This run uses the ASAP7 PDK with modified .lib files. The gates' delay, capacitance and power values were changed, so the results differ from those of the original ASAP7. The other PDK files (.lef, .gds, wire RC) are unchanged.

<file path="src/rtl/regfile_write_sequencer.sv">
// rtl/regfile_write_sequencer.sv - write-port sequencer for GPR writeback and rm[0:1] exception save
//
// Purpose: arbitrates the single register-file write port between the MEM/WB
// writeback path and the exception-save sequence (PC -> rm[0], faulty address
// -> rm[1]), stalls writeback while a save runs, and counts exceptions taken.
//
// Ports:
//   clk, rst_n                     clock, asynchronous active-low reset
//   wb_valid, wb_rd, wb_data       writeback request
//   wb_ready                       writeback accepted this cycle (0 = stall)
//   exc_req, exc_pc, exc_addr      exception save request (level) and payload
//   exc_ack                        one-cycle pulse after both rm writes
//   rf_we, rf_waddr, rf_wdata      registered GPR write port
//   rm_we, rm_sel, rm_wdata        rm write port (sel 0 = PC, 1 = address)
//   busy                           save sequence in progress
//   exc_count                      saturating count of accepted exceptions
module regfile_write_sequencer #(
  parameter int DATA_W         = 32,
  parameter int ADDR_W         = 5,
  parameter int CNT_W          = 8,
  parameter bit ZERO_HARDWIRED = 1'b1
) (
  input  logic              clk,
  input  logic              rst_n,
  input  logic              wb_valid,
  input  logic [ADDR_W-1:0] wb_rd,
  input  logic [DATA_W-1:0] wb_data,
  output logic              wb_ready,
  input  logic              exc_req,
  input  logic [DATA_W-1:0] exc_pc,
  input  logic [DATA_W-1:0] exc_addr,
  output logic              exc_ack,
  output logic              rf_we,
  output logic [ADDR_W-1:0] rf_waddr,
  output logic [DATA_W-1:0] rf_wdata,
  output logic              rm_we,
  output logic              rm_sel,
  output logic [DATA_W-1:0] rm_wdata,
  output logic              busy,
  output logic [CNT_W-1:0]  exc_count
);

  localparam logic [1:0] IDLE      = 2'd0;
  localparam logic [1:0] SAVE_PC   = 2'd1;
  localparam logic [1:0] SAVE_ADDR = 2'd2;
  localparam logic [1:0] ACK       = 2'd3;

  logic [1:0]        state;
  logic [1:0]        state_nxt;
  logic [DATA_W-1:0] hold_pc;
  logic [DATA_W-1:0] hold_addr;
  logic              wb_accept;
  logic              exc_accept;
  logic              zero_dst;

  // Gated by rst_n so the handshake reads 0 while reset is held.
  assign wb_ready   = (state == IDLE) && rst_n;
  assign busy       = (state != IDLE);
  assign wb_accept  = wb_valid && wb_ready;
  assign exc_accept = (state == IDLE) && exc_req;
  assign zero_dst   = ZERO_HARDWIRED && (wb_rd == '0);

  // exc_req is only looked at in IDLE; the save runs to completion regardless.
  always_comb begin
    state_nxt = state;
    case (state)
      IDLE:      if (exc_req) state_nxt = SAVE_PC;
      SAVE_PC:   state_nxt = SAVE_ADDR;
      SAVE_ADDR: state_nxt = ACK;
      default:   state_nxt = IDLE;
    endcase
  end

  always_comb begin
    rm_we    = 1'b0;
    rm_sel   = 1'b0;
    rm_wdata = '0;
    exc_ack  = 1'b0;
    case (state)
      SAVE_PC: begin
        rm_we    = 1'b1;
        rm_wdata = hold_pc;
      end
      SAVE_ADDR: begin
        rm_we    = 1'b1;
        rm_sel   = 1'b1;
        rm_wdata = hold_addr;
      end
      ACK:     exc_ack = 1'b1;
      default: ;
    endcase
  end

  always_ff @(posedge clk or negedge rst_n) begin
    if (!rst_n) begin
      state     <= IDLE;
      hold_pc   <= '0;
      hold_addr <= '0;
      exc_count <= '0;
    end else begin
      state <= state_nxt;
      if (exc_accept) begin
        hold_pc   <= exc_pc;
        hold_addr <= exc_addr;
        if (exc_count != '1) exc_count <= exc_count + 1'b1;
      end
    end
  end

  // Writeback may be accepted in the same cycle an exception is taken: the
  // GPR write belongs to the older instruction and lands alongside rm[0].
  always_ff @(posedge clk or negedge rst_n) begin
    if (!rst_n) begin
      rf_we    <= 1'b0;
      rf_waddr <= '0;
      rf_wdata <= '0;
    end else begin
      rf_we <= wb_accept && !zero_dst;
      if (wb_accept) begin
        rf_waddr <= wb_rd;
        rf_wdata <= wb_data;
      end
    end
  end

endmodule

</file>
<file path="config.mk">
export PLATFORM = asap7
export DESIGN_NAME = regfile_write_sequencer
export DESIGN_NICKNAME = d
export VERILOG_FILES = /design/src/rtl/regfile_write_sequencer.sv
export SDC_FILE = /design/constraint.sdc
export NUM_CORES = 1
export LEC_CHECK = 0
export BUFFER_PORTS_ARGS = -buffer_cell BUFx4_ASAP7_75t_R
export CORE_MARGIN = 0.75
export CORE_UTILIZATION = 47
export CORNER = WC
export CTS_BUF_LIST = BUFx4_ASAP7_75t_R BUFx8_ASAP7_75t_R BUFx16f_ASAP7_75t_R
export DETAILED_ROUTE_END_ITERATION = 12
export GPL_ROUTABILITY_DRIVEN = 0
export PLACE_DENSITY = 0.78
export REMOVE_ABC_BUFFERS = 1
export SLEW_MARGIN = 40
export SYNTH_ARGS = -nofsm -noshare
export SYNTH_HDL_FRONTEND = slang
export SYNTH_SLANG_ARGS = --single-unit
export WC_NLDM_LIB_FILES = /design/modified/asap7sc7p5t_AO_RVT_SS_nldm_211120.lib /design/modified/asap7sc7p5t_INVBUF_RVT_SS_nldm_220122.lib /design/modified/asap7sc7p5t_OA_RVT_SS_nldm_211120.lib /design/modified/asap7sc7p5t_SIMPLE_RVT_SS_nldm_211120.lib /design/modified/asap7sc7p5t_SEQ_RVT_SS_nldm_220123.lib
</file>
<file path="constraint.sdc">
# times in ps, capacitances in fF
create_clock -name clk -period 594 [get_ports clk]
set_input_delay 118.8 -clock clk [delete_from_list [all_inputs] [get_ports clk]]
set_output_delay 118.8 -clock clk [all_outputs]
set_load 1 [all_outputs]
</file>
<file path="asap7_excerpts/config.mk">
# Excerpt of asap7/config.mk
# A value set with ?= is a default, which the design's own settings replace.
export DONT_USE_CELLS          = *x1p*_ASAP7* *xp*_ASAP7*
export DONT_USE_CELLS          += SDF* ICG*
export IO_PLACER_H             ?= M4
export IO_PLACER_V             ?= M5
export PLACE_DENSITY ?= 0.60
export MIN_ROUTING_LAYER       ?= M2
export MIN_CLK_ROUTING_LAYER   ?= M4
export MAX_ROUTING_LAYER       ?= M7
</file>
<file path="asap7_excerpts/tech.lef">
# Excerpt of asap7/lef/asap7_tech_1x_201209.lef
LAYER M1
  TYPE ROUTING ;
  DIRECTION VERTICAL ;
  PITCH 0.036 ;
  WIDTH 0.018 ;
END M1
LAYER M2
  TYPE ROUTING ;
  DIRECTION HORIZONTAL ;
  WIDTH 0.018 ;
  PITCH 0.045 0.036 ;
END M2
LAYER M3
  TYPE ROUTING ;
  DIRECTION VERTICAL ;
  PITCH 0.036 ;
  WIDTH 0.018 ;
END M3
LAYER M4
  TYPE ROUTING ;
  DIRECTION HORIZONTAL ;
  PITCH 0.048 ;
  WIDTH 0.024 ;
END M4
LAYER M5
  TYPE ROUTING ;
  DIRECTION VERTICAL ;
  PITCH 0.048 ;
  WIDTH 0.024 ;
END M5
LAYER M6
  TYPE ROUTING ;
  DIRECTION HORIZONTAL ;
  PITCH 0.064 ;
  WIDTH 0.032 ;
END M6
LAYER M7
  TYPE ROUTING ;
  DIRECTION VERTICAL ;
  PITCH 0.064 ;
  WIDTH 0.032 ;
  TYPE ROUTING ;
  DIRECTION VERTICAL ;
END M7
# Excerpt of asap7/lef/asap7sc7p5t_28_R_1x_220121a.lef
SITE asap7sc7p5t
  CLASS CORE ;
  SIZE 0.054 BY 0.270 ;
END asap7sc7p5t
</file>
<file path="asap7_excerpts/setRC.tcl">
# Excerpt of asap7/setRC.tcl
# Resistance in kohm and capacitance in fF, per um of wire. Final timing uses extracted values instead.
set_layer_rc -layer M2 -resistance 4.62311E-02 -capacitance 1.84542E-01
set_layer_rc -layer M3 -resistance 3.63251E-02 -capacitance 1.53955E-01
set_layer_rc -layer M4 -resistance 2.03083E-02 -capacitance 1.89434E-01
set_layer_rc -layer M5 -resistance 1.93005E-02 -capacitance 1.71593E-01
set_layer_rc -layer M6 -resistance 1.18619E-02 -capacitance 1.76146E-01
set_layer_rc -layer M7 -resistance 1.25311E-02 -capacitance 1.47030E-01
set_wire_rc -signal -resistance 3.23151E-02 -capacitance 1.73323E-01
set_wire_rc -clock -resistance 5.13971E-02 -capacitance 1.44549E-01
</file>
<file path="asap7_excerpts/modified/cells.lib">
/* Modified .lib (not the original ASAP7 values) */
/* Excerpt of the modified library that the flow read. It holds, for a selection of cell families,
   the type with the most instances after synthesis of the first run. Some cells of the worst setup
   path after layout of the first run are included. Delay tables are given for some arcs of that
   path, cut to the rows and columns near its slews and loads. Where several tables fit an arc's
   edges, the slowest sets its delay; tables that set no delay on this path are left out. Further
   tables are examples, with their first few index points only. Units and nominal conditions, the
   same in each file, are given once. Everything else is left out. */
/* /design/modified/asap7sc7p5t_AO_RVT_SS_nldm_211120.lib (modified) */
library (asap7sc7p5t_AO_RVT_SS_nldm_211120) {
  delay_model : table_lookup;
  capacitive_load_unit (1,ff);
  leakage_power_unit : "1pW";
  time_unit : "1ps";
  voltage_unit : "1V";
  nom_voltage : 0.63;
  lu_table_template (delay_template_7x7_x1) {
    variable_1 : input_net_transition;
    variable_2 : total_output_net_capacitance;
  }
  power_lut_template (power_template_7x7_x1) {
    variable_1 : input_transition_time;
    variable_2 : total_output_net_capacitance;
  }
  cell (AO21x1_ASAP7_75t_R) {
    area : 0.08748;
    leakage_power () {
      value : 2489.09;
    }
    pin (Y) {
      direction : output;
      function : "(A1 * A2) + (B)";
      timing () {
        related_pin : "A1";
        timing_sense : positive_unate;
        timing_type : combinational;
        cell_rise (delay_template_7x7_x1) {
          index_1 ("5, 10, 20");
          index_2 ("0.72, 1.44, 2.88");
          values ( \
            "24.2851, 29.4528, 38.9737", \
            "25.5278, 30.6986, 40.2182", \
            "27.9315, 33.0685, 42.5912" \
          );
        }
      }
      internal_power () {
        related_pin : "B";
        when : "(!A1 * !A2)";
        rise_power (power_template_7x7_x1) {
          index_1 ("5, 10");
          index_2 ("0.72, 1.44, 2.88");
          values ( \
            "0.0916498, 0.0946564, 0.0969541", \
            "0.088995, 0.0921179, 0.0946327" \
          );
        }
      }
    }
    pin (A1) {
      direction : input;
      capacitance : 0.483636;
    }
    pin (A2) {
      direction : input;
      capacitance : 0.496557;
    }
    pin (B) {
      direction : input;
      capacitance : 0.497393;
    }
  }
}
/* /design/modified/asap7sc7p5t_INVBUF_RVT_SS_nldm_220122.lib (modified) */
library (asap7sc7p5t_INVBUF_RVT_SS_nldm_211120) {
  lu_table_template (delay_template_7x7_x1) {
    variable_1 : input_net_transition;
    variable_2 : total_output_net_capacitance;
  }
  cell (BUFx12f_ASAP7_75t_R) {
    area : 0.26244;
    pin (Y) {
      direction : output;
      function : "A";
      timing () {
        related_pin : "A";
        timing_sense : positive_unate;
        timing_type : combinational;
        cell_fall (delay_template_7x7_x1) {
          index_1 ("20, 40, 80");
          index_2 ("23.04, 46.08");
          values ( \
            "55.5984, 70.4545", \
            "65.6943, 80.5785", \
            "80.8276, 95.9864" \
          );
        }
      }
    }
    pin (A) {
      direction : input;
      capacitance : 2.28458;
    }
  }
  cell (BUFx2_ASAP7_75t_R) {
    area : 0.0729;
    leakage_power () {
      value : 2904.29;
    }
    pin (Y) {
      direction : output;
      function : "A";
    }
    pin (A) {
      direction : input;
      capacitance : 0.531825;
    }
  }
  cell (BUFx6f_ASAP7_75t_R) {
    area : 0.1458;
    pin (Y) {
      direction : output;
      function : "A";
      timing () {
        related_pin : "A";
        timing_sense : positive_unate;
        timing_type : combinational;
        cell_rise (delay_template_7x7_x1) {
          index_1 ("20, 40, 80, 160");
          index_2 ("2.88, 5.76");
          values ( \
            "37.8309, 43.2774", \
            "47.385, 52.7968", \
            "60.8466, 66.5405", \
            "79.8251, 85.9827" \
          );
        }
      }
    }
    pin (A) {
      direction : input;
      capacitance : 1.1752;
    }
  }
  cell (INVx1_ASAP7_75t_R) {
    area : 0.04374;
    leakage_power () {
      value : 1074.88;
    }
    pin (Y) {
      direction : output;
      function : "!A";
    }
    pin (A) {
      direction : input;
      capacitance : 0.729245;
    }
  }
  cell (INVx2_ASAP7_75t_R) {
    area : 0.05832;
    pin (Y) {
      direction : output;
      function : "!A";
      timing () {
        related_pin : "A";
        timing_sense : negative_unate;
        timing_type : combinational;
        cell_fall (delay_template_7x7_x1) {
          index_1 ("80, 160");
          index_2 ("1.44, 2.88");
          values ( \
            "32.0626, 43.411", \
            "43.147, 58.7803" \
          );
        }
      }
    }
    pin (A) {
      direction : input;
      capacitance : 1.39779;
    }
  }
}
/* /design/modified/asap7sc7p5t_OA_RVT_SS_nldm_211120.lib (modified) */
library (asap7sc7p5t_OA_RVT_SS_nldm_211120) {
  lu_table_template (delay_template_7x7_x1) {
    variable_1 : input_net_transition;
    variable_2 : total_output_net_capacitance;
  }
  cell (OAI22x1_ASAP7_75t_R) {
    area : 0.1458;
    leakage_power () {
      value : 3445.06;
    }
    pin (Y) {
      direction : output;
      function : "(!A1 * !A2) + (!B1 * !B2)";
      timing () {
        related_pin : "B1";
        timing_sense : negative_unate;
        timing_type : combinational;
        when : "(A1 * A2 * !B2)";
        cell_rise (delay_template_7x7_x1) {
          index_1 ("40, 80");
          index_2 ("1.44, 2.88, 5.76");
          values ( \
            "35.6514, 46.3633, 67.4075", \
            "44.105, 56.7048, 79.2635" \
          );
        }
      }
    }
    pin (A1) {
      direction : input;
      capacitance : 1.09487;
    }
    pin (A2) {
      direction : input;
      capacitance : 1.24852;
    }
    pin (B1) {
      direction : input;
      capacitance : 0.999193;
    }
    pin (B2) {
      direction : input;
      capacitance : 1.1527;
    }
  }
}
/* /design/modified/asap7sc7p5t_SIMPLE_RVT_SS_nldm_211120.lib (modified) */
library (asap7sc7p5t_SIMPLE_RVT_SS_nldm_211120) {
  lu_table_template (delay_template_7x7_x1) {
    variable_1 : input_net_transition;
    variable_2 : total_output_net_capacitance;
  }
  power_lut_template (power_template_7x7_x1) {
    variable_1 : input_transition_time;
    variable_2 : total_output_net_capacitance;
  }
  cell (AND4x1_ASAP7_75t_R) {
    area : 0.10206;
    leakage_power () {
      value : 1895.26;
    }
    pin (Y) {
      direction : output;
      function : "(A * B * C * D)";
      timing () {
        related_pin : "A";
        timing_sense : positive_unate;
        timing_type : combinational;
        cell_rise (delay_template_7x7_x1) {
          index_1 ("5, 10, 20");
          index_2 ("0.72, 1.44");
          values ( \
            "57.9904, 67.6319", \
            "59.5274, 69.1345", \
            "63.0008, 72.6163" \
          );
        }
      }
    }
    pin (A) {
      direction : input;
      capacitance : 0.519877;
    }
    pin (B) {
      direction : input;
      capacitance : 0.480285;
    }
    pin (C) {
      direction : input;
      capacitance : 0.47687;
    }
    pin (D) {
      direction : input;
      capacitance : 0.494892;
    }
  }
  cell (NAND2x1_ASAP7_75t_R) {
    area : 0.08748;
    leakage_power () {
      value : 2376.37;
    }
    pin (Y) {
      direction : output;
      function : "(!A) + (!B)";
      timing () {
        related_pin : "A";
        timing_sense : negative_unate;
        timing_type : combinational;
        cell_rise (delay_template_7x7_x1) {
          index_1 ("5, 10, 20");
          index_2 ("0.72, 1.44");
          values ( \
            "17.0587, 22.4678", \
            "18.9325, 24.388", \
            "22.9641, 28.3865" \
          );
        }
      }
    }
    pin (A) {
      direction : input;
      capacitance : 0.850907;
    }
    pin (B) {
      direction : input;
      capacitance : 0.850488;
    }
  }
  cell (NOR2x1_ASAP7_75t_R) {
    area : 0.08748;
    leakage_power () {
      value : 3164.92;
    }
    pin (Y) {
      direction : output;
      function : "(!A * !B)";
      timing () {
        related_pin : "A";
        timing_sense : negative_unate;
        timing_type : combinational;
        cell_rise (delay_template_7x7_x1) {
          index_1 ("5, 10, 20");
          index_2 ("0.72, 1.44");
          values ( \
            "15.6181, 20.8262", \
            "17.446, 22.6928", \
            "20.6105, 25.8964" \
          );
        }
      }
      internal_power () {
        related_pin : "B";
        rise_power (power_template_7x7_x1) {
          index_1 ("5, 10, 20");
          index_2 ("0.72, 1.44, 2.88");
          values ( \
            "0.161157, 0.163502, 0.16479", \
            "0.156836, 0.159649, 0.162003", \
            "0.15335, 0.155639, 0.159152" \
          );
        }
      }
    }
    pin (A) {
      direction : input;
      capacitance : 0.987215;
    }
    pin (B) {
      direction : input;
      capacitance : 1.00344;
    }
  }
  cell (OR2x6_ASAP7_75t_R) {
    area : 0.17496;
    pin (Y) {
      direction : output;
      function : "(A) + (B)";
      timing () {
        related_pin : "A";
        timing_sense : positive_unate;
        timing_type : combinational;
        cell_fall (delay_template_7x7_x1) {
          index_1 ("20, 40, 80");
          index_2 ("2.88, 5.76");
          values ( \
            "76.1321, 83.9186", \
            "87.3167, 95.0864", \
            "107.415, 115.382" \
          );
        }
      }
    }
    pin (A) {
      direction : input;
      capacitance : 1.13924;
    }
    pin (B) {
      direction : input;
      capacitance : 1.12207;
    }
  }
  cell (OR4x2_ASAP7_75t_R) {
    area : 0.11664;
    leakage_power () {
      value : 2823.55;
    }
    pin (Y) {
      direction : output;
      function : "(A) + (B) + (C) + (D)";
    }
    pin (A) {
      direction : input;
      capacitance : 0.662886;
    }
    pin (B) {
      direction : input;
      capacitance : 0.609322;
    }
    pin (C) {
      direction : input;
      capacitance : 0.606475;
    }
    pin (D) {
      direction : input;
      capacitance : 0.627942;
    }
  }
  cell (TIEHIx1_ASAP7_75t_R) {
    area : 0.04374;
    leakage_power () {
      value : 1.44451;
    }
    pin (H) {
      direction : output;
      function : "1";
    }
  }
  cell (XNOR2x2_ASAP7_75t_R) {
    area : 0.16038;
    leakage_power () {
      value : 4624.74;
    }
    pin (Y) {
      direction : output;
      function : "(A * B) + (!A * !B)";
      timing () {
        related_pin : "A";
        timing_sense : positive_unate;
        timing_type : combinational;
        when : "B";
        cell_rise (delay_template_7x7_x1) {
          index_1 ("5, 10");
          index_2 ("1.44, 2.88, 5.76");
          values ( \
            "51.2392, 60.6954, 77.0341", \
            "53.3656, 62.8252, 79.1655" \
          );
        }
      }
    }
    pin (A) {
      direction : input;
      capacitance : 0.80295;
    }
    pin (B) {
      direction : input;
      capacitance : 0.764324;
    }
  }
}
/* /design/modified/asap7sc7p5t_SEQ_RVT_SS_nldm_220123.lib (modified) */
library (asap7sc7p5t_SEQ_RVT_SS_nldm_220123) {
  lu_table_template (delay_template_7x7) {
    variable_1 : input_net_transition;
    variable_2 : total_output_net_capacitance;
  }
  power_lut_template (passive_power_template_7x1) {
    variable_1 : input_transition_time;
  }
  cell (DFFASRHQNx1_ASAP7_75t_R) {
    area : 0.37908;
    leakage_power () {
      value : 5686.23;
    }
    pin (QN) {
      direction : output;
      function : "IQN";
      timing () {
        related_pin : "CLK";
        timing_sense : non_unate;
        timing_type : rising_edge;
        cell_rise (delay_template_7x7) {
          index_1 ("40, 80");
          index_2 ("1.44, 2.88");
          values ( \
            "147.912, 168.667", \
            "164.697, 185.456" \
          );
        }
      }
    }
    pin (CLK) {
      direction : input;
      capacitance : 0.386244;
      internal_power () {
        when : "(!D * !RESETN * !SETN * !QN)";
        rise_power (passive_power_template_7x1) {
          index_1 ("5, 10");
          values ( \
            "0.193164, 0.191733" \
          );
        }
      }
    }
    pin (D) {
      direction : input;
      capacitance : 0.469752;
    }
    pin (RESETN) {
      direction : input;
      capacitance : 0.626582;
    }
    pin (SETN) {
      direction : input;
      capacitance : 0.913505;
    }
    ff (IQN,IQNN) {
      clear : "!SETN";
      clocked_on : "CLK";
      next_state : "!D";
      preset : "!RESETN";
    }
  }
}
</file>
Results with the modified .lib:
# Cells and area after synthesis of the first run, for the excerpt's cell types
# lib_cell count area_um2
set synth_cells_by_type {}
lappend synth_cells_by_type {DFFASRHQNx1 112 42.457}
lappend synth_cells_by_type {NOR2x1 102 8.923}
lappend synth_cells_by_type {AO21x1 100 8.748}
lappend synth_cells_by_type {INVx1 47 2.056}
lappend synth_cells_by_type {OAI22x1 32 4.666}
lappend synth_cells_by_type {BUFx2 15 1.094}
lappend synth_cells_by_type {BUFx6f 7 1.021}
lappend synth_cells_by_type {NAND2x1 5 0.437}
lappend synth_cells_by_type {OR4x2 2 0.233}
lappend synth_cells_by_type {AND4x1 2 0.204}
lappend synth_cells_by_type {XNOR2x2 1 0.160}
lappend synth_cells_by_type {INVx2 1 0.058}
lappend synth_cells_by_type {TIEHIx1 1 0.044}
lappend synth_cells_by_type {{types not in the excerpt (14)} 36 3.878}
lappend synth_cells_by_type {{all cells} 463 73.979}

# Cell delays on the worst setup path of the routed design of the first run
# Loads are pin plus wire capacitance. Wire resistance can move a delay away from a plain table lookup.
dict set report layout_launch {
  path_kind {flip-flop to output port}
  launch_clock_arrival_ps 145.6
}
# lib_cell arc edges wire_delay_in_ps input_transition_ps fanout load_fF arc_delay_ps
set layout_path_arcs {}
lappend layout_path_arcs {DFFASRHQNx1 CLK->QN rise->rise 0.0 59.0 2 2.25 167.5}
lappend layout_path_arcs {INVx2 A->Y rise->fall 0.2 82.7 2 2.73 42.6}
lappend layout_path_arcs {OR2x6 A->Y fall->fall 0.3 46.3 3 5.19 96.5}
lappend layout_path_arcs {BUFx12f A->Y fall->fall 0.5 42.9 23 28.52 63.8}
lappend layout_path_arcs {OAI22x1 B1->Y fall->rise 12.6 66.4 1 2.11 46.7}
lappend layout_path_arcs {BUFx6f A->Y rise->rise 0.5 72.8 1 1.27 55.3}
dict set report layout_path_end {
  arrival_time_ps 632.1
  t_required_ps 475.2
  slack_ps -156.9
}

Results with the modified .lib:
==> impl_metrics.py, run 1 <==
metrics = {
    "global_routing": {
        "grt_max_degree": 113,
        "grt_pass1_vias": 5655,
        "grtUsageTotal_pct": 10.8,
        "grt_overflow": 0,
        "grt_pass1_wl_mm": 2.75,
    },
    "floorplan": {
        "rows": 46,
        "fp.dieW_um": 14.0,
        "initial_core_util_pct": 47.5,
        "core_area_um2": 156,
        "top_level_ports": 188,
        "die_h_um": 14.0,
        "dieArea_um2": 197,
    },
    "critical_path": {
        "r2r-end": "exc_count[1]$_DFFE_PN0P_",
        "startpoint": "state[1]$_DFFE_PN0P_",
        "rr_worst_depth": 6,
        "setup.worst_path.class": "flip-flop to primary output",
        "required_ps": 475,
        "cp_max_fo": 23,
        "crit_end": "rm_wdata[12]",
        "start_kind": "flip-flop",
        "rrSetupSlack_ps": -56,
        "r2r_start": "state[1]$_DFFE_PN0P_",
        "endpoint_kind": "primary output",
        "worstPathArrival_ps": 632,
    },
    "clocking": {
        "cts_tree": "built",
        "cts_buffers": 9,
        "clk_latency_ps": 147,
        "cts_max_path_buffers": 2,
        "clock-sinks": 112,
        "cts.clk_slew.worst_paths_ps": 60,
        "cts_max_level": 3,
        "cts-root-buf": "BUFx4",
    },
    "final_layout": {
        "drive_gt1_share_pct": 42.2,
        "final_common_cell": "BUFx4",
        "final_cells": 1000,
        "num_antenna_cells": 0,
        "post-route-util_pct": 75.7,
        "final_cell_mix": "BUFx4, BUFx2, DFFASRHQNx1, TIEHIx1, NOR2x1",
        "nets": 1008,
        "n_fill_cell": 659,
        "syn2layout_area_growth_pct": 59.3,
    },
    "status": {
        "outcome": "finished, violations left",
        "violations": "negative setup slack",
    },
    "routing": {
        "ant_nets": 0,
        "detail_route.wl_per_cell_um": 1.95,
        "drt_pre_antenna_iters": 4,
        "drt-total-wl_mm": 1.95,
        "dr.first_iter.drc_count": 219,
        "via_count": 6251,
        "drc": 0,
        "via_per_inst": 6.25,
    },
    "pwr": {
        "p_leak_nw": 2180,
        "power.density_mw_per_mm2": 9230,
        "power_w": 0.00109,
        "ir_drop_mv": 2.84,
    },
    "logic_synthesis": {
        "synth.area.top_cells": "DFFASRHQNx1, NOR2x1, AO21x1",
        "yosysWarnings": 1,
        "synth.avg_cell_area_um2": 0.160,
        "synth_top_cell_area_share_pct": 57.4,
        "yosysUniqueCellTypes": 27,
        "yosysSeqAreaShare_pct": 57.4,
        "synth_seq_cells": 112,
        "synth_area_leader_cell": "DFFASRHQNx1",
        "syn-cell-area_um2": 74.0,
        "synth_async_sr_flop_share_pct": 100,
        "synth_cells": 463,
        "synth-main-ff-cell": "DFFASRHQNx1",
    },
    "timing": {
        "timing.final.ws_setup_ps": -157,
        "setup_violations": 124,
        "fin_skew_ps": 9.36,
        "clock.fmax_mhz": 1330,
        "period_share_pct": 126,
        "fin_tns_setup_ps": -8215,
        "hold_violations": 0,
        "slew_headroom_pct": 61.5,
        "maxSlewViolCount": 0,
        "grt_setup_unrepaired": "yes",
        "layout_min_cycle_time_ps": 751,
        "tightest_slew_ps": 123,
        "whs_ps": 21.6,
    },
    "placement": {
        "dp_hpwl_mm": 1.18,
        "numPortBuffers": 187,
        "placedCellCount": 842,
    },
    "flow_run": {
        "maxCapViolCount": 0,
    },
    "worst_hold_path": {
        "hold_class": "input port to async pin",
    },
}
cell usage after synthesis, types with 2 or more instances:
library cell  instances
OR3x1                 2
OR4x1                 2
BUFx3                 8
NAND2x1               5
OA211x2               2
AOI21x1               3
OAI22x1              32
NOR2x1              102
NOR3x1                3
DFFASRHQNx1         112
BUFx2                15
AND3x1                2
OAI21x1               2
AND4x1                2
OR2x2                 2
BUFx6f                7
OA21x2                6
INVx1                47
AO21x1              100
OR4x2                 2
critical path, cell delays in order, from the launching register on:
cell and delay (ps):
DFFASRHQNx1 167, INVx2 43, OR2x6 97, BUFx12f 64
OAI22x1 47, BUFx6f 55
how the worst min path moves through the flow:
stage                              from  slack (ps)  cells after the start                        to
2_1_floorplan                     rst_n          75                      0  exc_count[0]$_DFFE_PN0P_
3_3_place_gp   rf_wdata[28]$_DFFE_PN0P_         158                      2  rf_wdata[28]$_DFFE_PN0P_
3_5_place_dp    rf_wdata[4]$_DFFE_PN0P_         159                      2   rf_wdata[4]$_DFFE_PN0P_
4_1_cts                        wb_rd[3]         0.2                      2   rf_waddr[3]$_DFFE_PN0P_
5_1_grt                           rst_n          11                      3  rf_wdata[12]$_DFFE_PN0P_
6_report                          rst_n          22                      3  rf_wdata[18]$_DFFE_PN0P_
where the power goes:
part	internal [W]	switching, W	total [W]
Sequential	0.000270	0.0000779	0.000348
Combinational	0.000426	0.000226	0.000654
Clock	0.0000364	0.0000489	0.0000854
Total	0.000733	0.000352	0.00109
per-stage QoR:
step                      area, µm²  setup slack (ps)
final                           118              -157
after global routing            118              -179
after CTS                       110              -145
after detailed placement        100              14.5
after global placement          100              17.9
after floorplan                75.9             -1109
logic make-up after synthesis:
family	count (synthesis)	synth area share, %
compound gates	145	20.1
simple gates	125	15.5
flops	112	57.4
buf+inv	79	6.82
xor+xnor	1	0.217
other cells	1	0.0591
layout make-up:
class	count	area [µm²]	share of cell area, %
multi-input cells	272	27.0	22.9
inverters	48	2.20	1.87
clock buffers	10	1.02	0.866
repair buffers	348	37.3	31.7
flip-flops and latches	112	42.5	36.0
tie cells	112	4.90	4.16
clock inverters	6	0.292	0.247
well taps	92	2.68	2.28
flip-flops by register name (all words and copies together) (netlist names):
| signal | count |
|---|---|
| rf_wdata | 32 |
| rf_waddr | 5 |
| rf_we | 1 |
| hold_pc | 32 |
| state | 2 |
| exc_count | 8 |
| hold_addr | 32 |
per-layer routing:
layer | global-route usage, % | wire (µm) | share of wire, % | up-vias
M7 | 0 | 0 | 0 | -
M6 | 0 | 0 | 0 | 0
M5 | 3.19 | 55 | 2.8 | 0
M4 | 3.48 | 291 | 15 | 78
M3 | 20.9 | 969 | 50 | 576
M2 | 25.9 | 633 | 32 | 3313
M1 | - | - | - | 2284
timing repair:
| item | 4_1_cts | 5_1_grt |
|---|---|---|
| setup buffers | 9 | 17 |
| gates cloned | 0 | 14 |
| hold buffers | 91 | 11 |
| pin swaps | 1 | 9 |
| resized for setup | 66 | 74 |
| endpoints found under the setup margin | 43 | 133 |
| endpoints found under the hold margin | 91 | 35 |
(Power assumes the default switching activity.)
==> inputs of run 2 (changes only) <==
--- a/config.mk
+++ b/config.mk
@@ -5,15 +5,17 @@
 export SDC_FILE = /design/constraint.sdc
 export NUM_CORES = 1
 export LEC_CHECK = 0
+export ABC_AREA = 1
 export BUFFER_PORTS_ARGS = -buffer_cell BUFx4_ASAP7_75t_R
 export CORE_MARGIN = 0.75
-export CORE_UTILIZATION = 47
+export CORE_UTILIZATION = 48
 export CORNER = WC
 export CTS_BUF_LIST = BUFx4_ASAP7_75t_R BUFx8_ASAP7_75t_R BUFx16f_ASAP7_75t_R
 export DETAILED_ROUTE_END_ITERATION = 12
 export GPL_ROUTABILITY_DRIVEN = 0
 export PLACE_DENSITY = 0.78
 export REMOVE_ABC_BUFFERS = 1
+export SKIP_LAST_GASP = 1
 export SLEW_MARGIN = 40
 export SYNTH_ARGS = -nofsm -noshare
 export SYNTH_HDL_FRONTEND = slang
Results with the modified .lib:
==> impl_metrics.py, run 2 <==
metrics = {
    "status": {
        "outcome": "finished, violations left",
        "violations": "negative setup slack",
    },
    "critical_path": {
        "path_cells": "INVx2, NOR2x2, BUFx4f, AO22x1, BUFx4",
        "endpoint_kind": "primary output",
        "cp_max_fo": 13,
        "start_kind": "flip-flop",
        "required_ps": 475,
        "setup.worst_path.class": "flip-flop to primary output",
        "r2r-end": "hold_addr[21]$_DFFE_PN0P_",
        "rrSetupSlack_ps": -44,
        "cp_top_family": "buffers and inverters",
        "crit_end": "rm_wdata[28]",
        "r2r_start": "state[1]$_DFFE_PN0P_",
        "rr_worst_depth": 9,
        "startpoint": "state[1]$_DFFE_PN0P_",
        "critical_path_buf_inv_count": 3,
        "path_depth": 5,
        "worst_path_max_delay_cell": "DFFASRHQNx1",
        "worstPathArrival_ps": 616,
        "cpPeakStageDelay_ps": 180,
    },
    "final_layout": {
        "nets": 1126,
        "final_cells": 1122,
        "top_regs": "hold_addr: 32 flops, hold_pc: 32 flops, rf_wdata: 32 flops",
        "n_fill_cell": 776,
        "final_common_cell": "BUFx4",
        "final_cell_mix": "BUFx4, INVx1, BUFx2",
        "fin_area_um2": 123,
        "drive_gt1_share_pct": 37.7,
        "syn2layout_area_growth_pct": 50.3,
        "num_antenna_cells": 0,
    },
    "timing": {
        "timing.final.ws_setup_ps": -140,
        "fin_skew_ps": 9.89,
        "slew_headroom_pct": 50.2,
        "setup_violations": 66,
        "grt_setup_unrepaired": "yes",
        "maxSlewViolCount": 0,
        "tightest_slew_ps": 159,
        "layout_min_cycle_time_ps": 734,
        "hold_violations": 0,
        "clock.fmax_mhz": 1360,
        "period_share_pct": 124,
    },
    "pwr": {
        "ir_drop_mv": 2.97,
        "p_leak_nw": 2050,
        "power.density_mw_per_mm2": 8520,
        "power_w": 0.00105,
    },
    "floorplan": {
        "rows": 48,
        "dieArea_um2": 212,
        "die_h_um": 14.6,
        "fp.dieW_um": 14.6,
        "core_area_um2": 169,
        "top_level_ports": 188,
        "initial_core_util_pct": 48.5,
    },
    "worst_hold_path": {
        "hold_class": "input port to flip-flop",
        "whs_path_depth": 3,
    },
    "routing": {
        "detail_route.wl_per_cell_um": 1.74,
        "dr.first_iter.drc_count": 188,
        "via_count": 6671,
        "ant_nets": 0,
        "drc": 0,
        "wl_m3_um": 963,
        "drt_pre_antenna_iters": 3,
        "m2_length_um": 654,
        "via_per_inst": 5.95,
        "m4WireLength_um": 268,
        "drt-total-wl_mm": 1.95,
    },
    "logic_synthesis": {
        "synth_cells": 585,
        "synth.avg_cell_area_um2": 0.140,
        "synth_async_sr_flop_share_pct": 100,
        "synth_area_leader_cell": "DFFASRHQNx1",
        "yosysWarnings": 1,
        "synth-main-ff-cell": "DFFASRHQNx1",
        "syn-cell-area_um2": 81.8,
        "synth_common_cells": "INVx1, DFFASRHQNx1, AOI21x1",
        "synth.area.top_cells": "DFFASRHQNx1, AOI21x1, INVx1",
        "yosysSeqAreaShare_pct": 51.9,
        "yosysUniqueCellTypes": 25,
        "synth_top_cell_area_share_pct": 51.9,
        "yosysMostFrequentCell": "INVx1",
        "synth_seq_cells": 112,
    },
    "clocking": {
        "cts_buffers": 9,
        "cts.clk_slew.worst_paths_ps": 66,
        "cts_max_level": 3,
        "clk_latency_ps": 148,
        "clock-sinks": 112,
        "cts_tree": "built",
        "cts_max_path_buffers": 2,
        "cts-root-buf": "BUFx4",
    },
    "flow_run": {
        "maxCapViolCount": 0,
    },
    "placement": {
        "numPortBuffers": 187,
        "dpl_cell_area_um2": 109,
        "dp_hpwl_mm": 1.35,
        "placedCellCount": 974,
        "place_ws_ps": -14.9,
    },
    "global_routing": {
        "grt_pass1_vias": 6470,
        "grt_pass1_wl_mm": 3.05,
        "grtUsageTotal_pct": 11.2,
        "grt_max_degree": 39,
        "grt_overflow": 0,
    },
}
-- run 2: what timing repair did --
| action | 4_1_cts | 5_1_grt |
|---|---|---|
| setup buffers | 16 | 8 |
| cloned | 2 | 4 |
| hold buffers | 95 | 7 |
| endpoints found under the setup margin | 54 | 114 |
| pin swaps | 3 | 3 |
| endpoints found under the hold margin | 116 | 7 |
| resized for setup | 36 | 37 |
-- run 2: final cells by class --
cell class	instances	area, µm²	area share [%]
multi-input combinational	290	30.3	24.7
clock buffer	11	1.56	1.27
sequential	112	42.5	34.6
clock inverter	5	0.379	0.309
inverter	152	6.82	5.55
timing repair buffer	344	33.6	27.4
tap	96	2.80	2.28
tie	112	4.90	3.99
-- run 2: through the flow --
step / utilization, % / TNS (ps) / hold WS [ps]
finish: 72.8 / -5120 / 9.85
floorplan: - / -17994 / 75.3
CTS: 71.0 / -5373 / 1.19
global placement: 63.9 / -55.4 / 117
global route: 72.8 / -6810 / 0.302
detailed placement: 64.6 / -101 / 119
-- run 2: cell families after synthesis --
family	share of synthesized area (%)
buf+inv	11.4
xor+xnor	0.196
simple gates	11.9
flops	51.9
other cells	0.0535
compound gates	24.5
-- run 2: worst min-delay path by stage --
stage                    start                       end
floorplan                rst_n  exc_count[0]$_DFFE_PN0P_
finish                wb_rd[2]   rf_waddr[2]$_DFFE_PN0P_
global route          wb_rd[2]   rf_waddr[2]$_DFFE_PN0P_
global placement         rst_n  hold_addr[5]$_DFFE_PN0P_
CTS                 wb_data[0]   rf_wdata[0]$_DFFE_PN0P_
detailed placement       rst_n      state[0]$_DFFE_PN0P_
-- run 2: layer usage --
metal | up-vias | part of all wire (%) | track usage [%]
M7 | - | 0 | 0
M6 | 0 | 0 | 0
M5 | 0 | 3.3 | 3.15
M4 | 83 | 14 | 4.92
M3 | 493 | 49 | 22.3
M2 | 3536 | 34 | 24.4
M1 | 2559 | - | -
-- run 2: tightest hold or removal path, stage by stage --
cell and delay, ps:
BUFx4 49, INVx1 27, AOI21x1 18
-- run 2: power by group --
group / internal (W) / switching (W) / total (W)
combinational: 0.000372 / 0.000234 / 0.000608
sequential: 0.000269 / 0.0000534 / 0.000323
clock: 0.0000605 / 0.0000554 / 0.000116
total: 0.000702 / 0.000343 / 0.00105
==> inputs of run 3 (changes only) <==
--- a/config.mk
+++ b/config.mk
@@ -5,10 +5,9 @@
 export SDC_FILE = /design/constraint.sdc
 export NUM_CORES = 1
 export LEC_CHECK = 0
-export ABC_AREA = 1
 export BUFFER_PORTS_ARGS = -buffer_cell BUFx4_ASAP7_75t_R
 export CORE_MARGIN = 0.75
-export CORE_UTILIZATION = 48
+export CORE_UTILIZATION = 47
 export CORNER = WC
 export CTS_BUF_LIST = BUFx4_ASAP7_75t_R BUFx8_ASAP7_75t_R BUFx16f_ASAP7_75t_R
 export DETAILED_ROUTE_END_ITERATION = 12
Results with the modified .lib:
==> impl_metrics.py, run 3 (synthesized netlist as in run 1, its figures left out) <==
metrics = {
    "floorplan": {
        "die_h_um": 14.0,
        "fp.dieW_um": 14.0,
        "dieArea_um2": 197,
        "core_area_um2": 156,
        "top_level_ports": 188,
        "rows": 46,
        "initial_core_util_pct": 47.5,
    },
    "routing": {
        "m2_length_um": 621,
        "detail_route.wl_per_cell_um": 1.92,
        "via_count": 6264,
        "m4WireLength_um": 282,
        "drt-total-wl_mm": 1.90,
        "ant_nets": 0,
        "wl_m3_um": 937,
        "dr.first_iter.drc_count": 179,
        "via_per_inst": 6.30,
        "drt_pre_antenna_iters": 4,
        "drc": 0,
    },
    "flow_run": {
        "maxCapViolCount": 0,
    },
    "global_routing": {
        "grt_overflow": 0,
        "grt_max_degree": 113,
        "grt_pass1_wl_mm": 2.76,
        "grt_pass1_vias": 5716,
        "grtUsageTotal_pct": 10.8,
    },
    "clocking": {
        "cts.clk_slew.worst_paths_ps": 58,
        "cts_buffers": 9,
        "cts_tree": "built",
        "cts_max_level": 3,
        "cts_max_path_buffers": 2,
        "clock-sinks": 112,
        "cts-root-buf": "BUFx4",
        "clk_latency_ps": 146,
    },
    "critical_path": {
        "setup.worst_path.class": "flip-flop to primary output",
        "rr_worst_depth": 6,
        "start_kind": "flip-flop",
        "r2r-end": "exc_count[6]$_DFFE_PN0P_",
        "cp_max_fo": 23,
        "startpoint": "state[1]$_DFFE_PN0P_",
        "cpPeakStageDelay_ps": 177,
        "path_cells": "INVx2, OR2x2, BUFx12f, OAI22x1, BUFx4",
        "worstPathArrival_ps": 643,
        "worst_path_max_delay_cell": "DFFASRHQNx1",
        "r2r_start": "state[1]$_DFFE_PN0P_",
        "required_ps": 475,
        "rrSetupSlack_ps": -40,
        "endpoint_kind": "primary output",
        "crit_end": "rm_wdata[12]",
    },
    "placement": {
        "dpl_cell_area_um2": 100,
        "placedCellCount": 842,
        "numPortBuffers": 187,
        "dp_hpwl_mm": 1.18,
    },
    "timing": {
        "tightest_slew_ps": 169,
        "fin_skew_ps": 8.54,
        "slew_headroom_pct": 47.3,
        "clock.fmax_mhz": 1310,
        "setup_violations": 114,
        "fin_tns_setup_ps": -7047,
        "grt_setup_unrepaired": "yes",
        "hold_violations": 0,
        "maxSlewViolCount": 0,
        "period_share_pct": 128,
        "timing.final.ws_setup_ps": -168,
        "whs_ps": 21.1,
        "layout_min_cycle_time_ps": 762,
    },
    "pwr": {
        "intPower_w": 0.000688,
        "seqPwrFrac_pct": 33.8,
        "ir_drop_mv": 2.56,
        "netSwitchingPower_w": 0.000339,
        "clkPwrFrac_pct": 8.3,
        "p_sw_share_pct": 33.0,
        "power.density_mw_per_mm2": 8930,
        "p_leak_nw": 2050,
        "pwr-share-comb_pct": 57.9,
    },
    "final_layout": {
        "fin_area_um2": 115,
        "nets": 1002,
        "final_cell_mix": "BUFx4, BUFx2, DFFASRHQNx1, TIEHIx1, NOR2x1",
        "top_regs": "hold_addr: 32 flops, hold_pc: 32 flops, rf_wdata: 32 flops",
        "final_cells": 994,
        "num_antenna_cells": 0,
        "drive_gt1_share_pct": 41.6,
        "syn2layout_area_growth_pct": 55.8,
        "final_common_cell": "BUFx4",
    },
    "status": {
        "violations": "negative setup slack",
        "outcome": "finished, violations left",
    },
    "worst_hold_path": {
        "hold_class": "input port to async pin",
    },
}
[run 3: layer usage]
metal / GRT usage (%) / share of wire (%)
M2: 25.8 / 33
M3: 20.7 / 49
M4: 3.64 / 15
M5: 3.31 / 3.3
M6: 0 / 0
M7: 0 / 0
[run 3: area by class of cell]
class / instances / area, µm²
flip-flops and latches: 112 / 42.5
fillers: 688 / 40.3
well taps: 92 / 2.68
clock buffers: 10 / 1.02
clock inverters: 6 / 0.292
inverters: 48 / 2.17
repair buffers: 342 / 35.0
tie cells: 112 / 4.90
multi-input cells: 272 / 26.8
[run 3: how the worst min path moves through the flow]
| stage | endpoint | slack [ps] | from |
|---|---|---|---|
| floorplan | exc_count[0]$_DFFE_PN0P_ | 75 | rst_n |
| finish | rf_wdata[23]$_DFFE_PN0P_ | 21 | rst_n |
| CTS | rf_waddr[3]$_DFFE_PN0P_ | 0.2 | wb_rd[3] |
| detailed placement | rf_wdata[4]$_DFFE_PN0P_ | 159 | rf_wdata[4]$_DFFE_PN0P_ |
| global route | exc_count[6]$_DFFE_PN0P_ | 13 | rst_n |
| global placement | rf_wdata[28]$_DFFE_PN0P_ | 158 | rf_wdata[28]$_DFFE_PN0P_ |
[run 3: repair_timing]
action                                 in CTS  in global routing
gates cloned                                0                 13
endpoints found under the hold margin      91                 36
pin swaps                                   0                  1
hold buffers                               91                 11
setup buffers                               9                 12
resized for setup                          12                 44
setup endpoints to repair                  43                144
[run 3: through the flow]
stage                     setup WS (ps)  total power (W)  utilization (%)
after floorplan                   -1109         0.000660                -
after global placement             17.9         0.000851             64.3
after detailed placement           14.5         0.000860             64.4
after CTS                          -154         0.000971             70.1
after global routing               -192          0.00106             74.1
final                              -168          0.00103             74.1
[run 3: critical path, delay by kind of cell (launching register included)]
family / cells / cell delay, ps
buffers and inverters: 3 / 183
flip-flops: 1 / 177
AO/OA/AOI/OAI: 1 / 36
AND/OR/NAND/NOR: 1 / 88
[run 3: power by group through the flow]
| stage | registers (W) | clock network, W | logic [W] |
|---|---|---|---|
| floorplan | 0.000349 | 0 | 0.000311 |
| global placement | 0.000349 | 0 | 0.000502 |
| detailed placement | 0.000352 | 0 | 0.000508 |
| CTS | 0.000347 | 0.0000864 | 0.000538 |
| global route | 0.000353 | 0.0000915 | 0.000619 |
| finish | 0.000348 | 0.0000856 | 0.000596 |
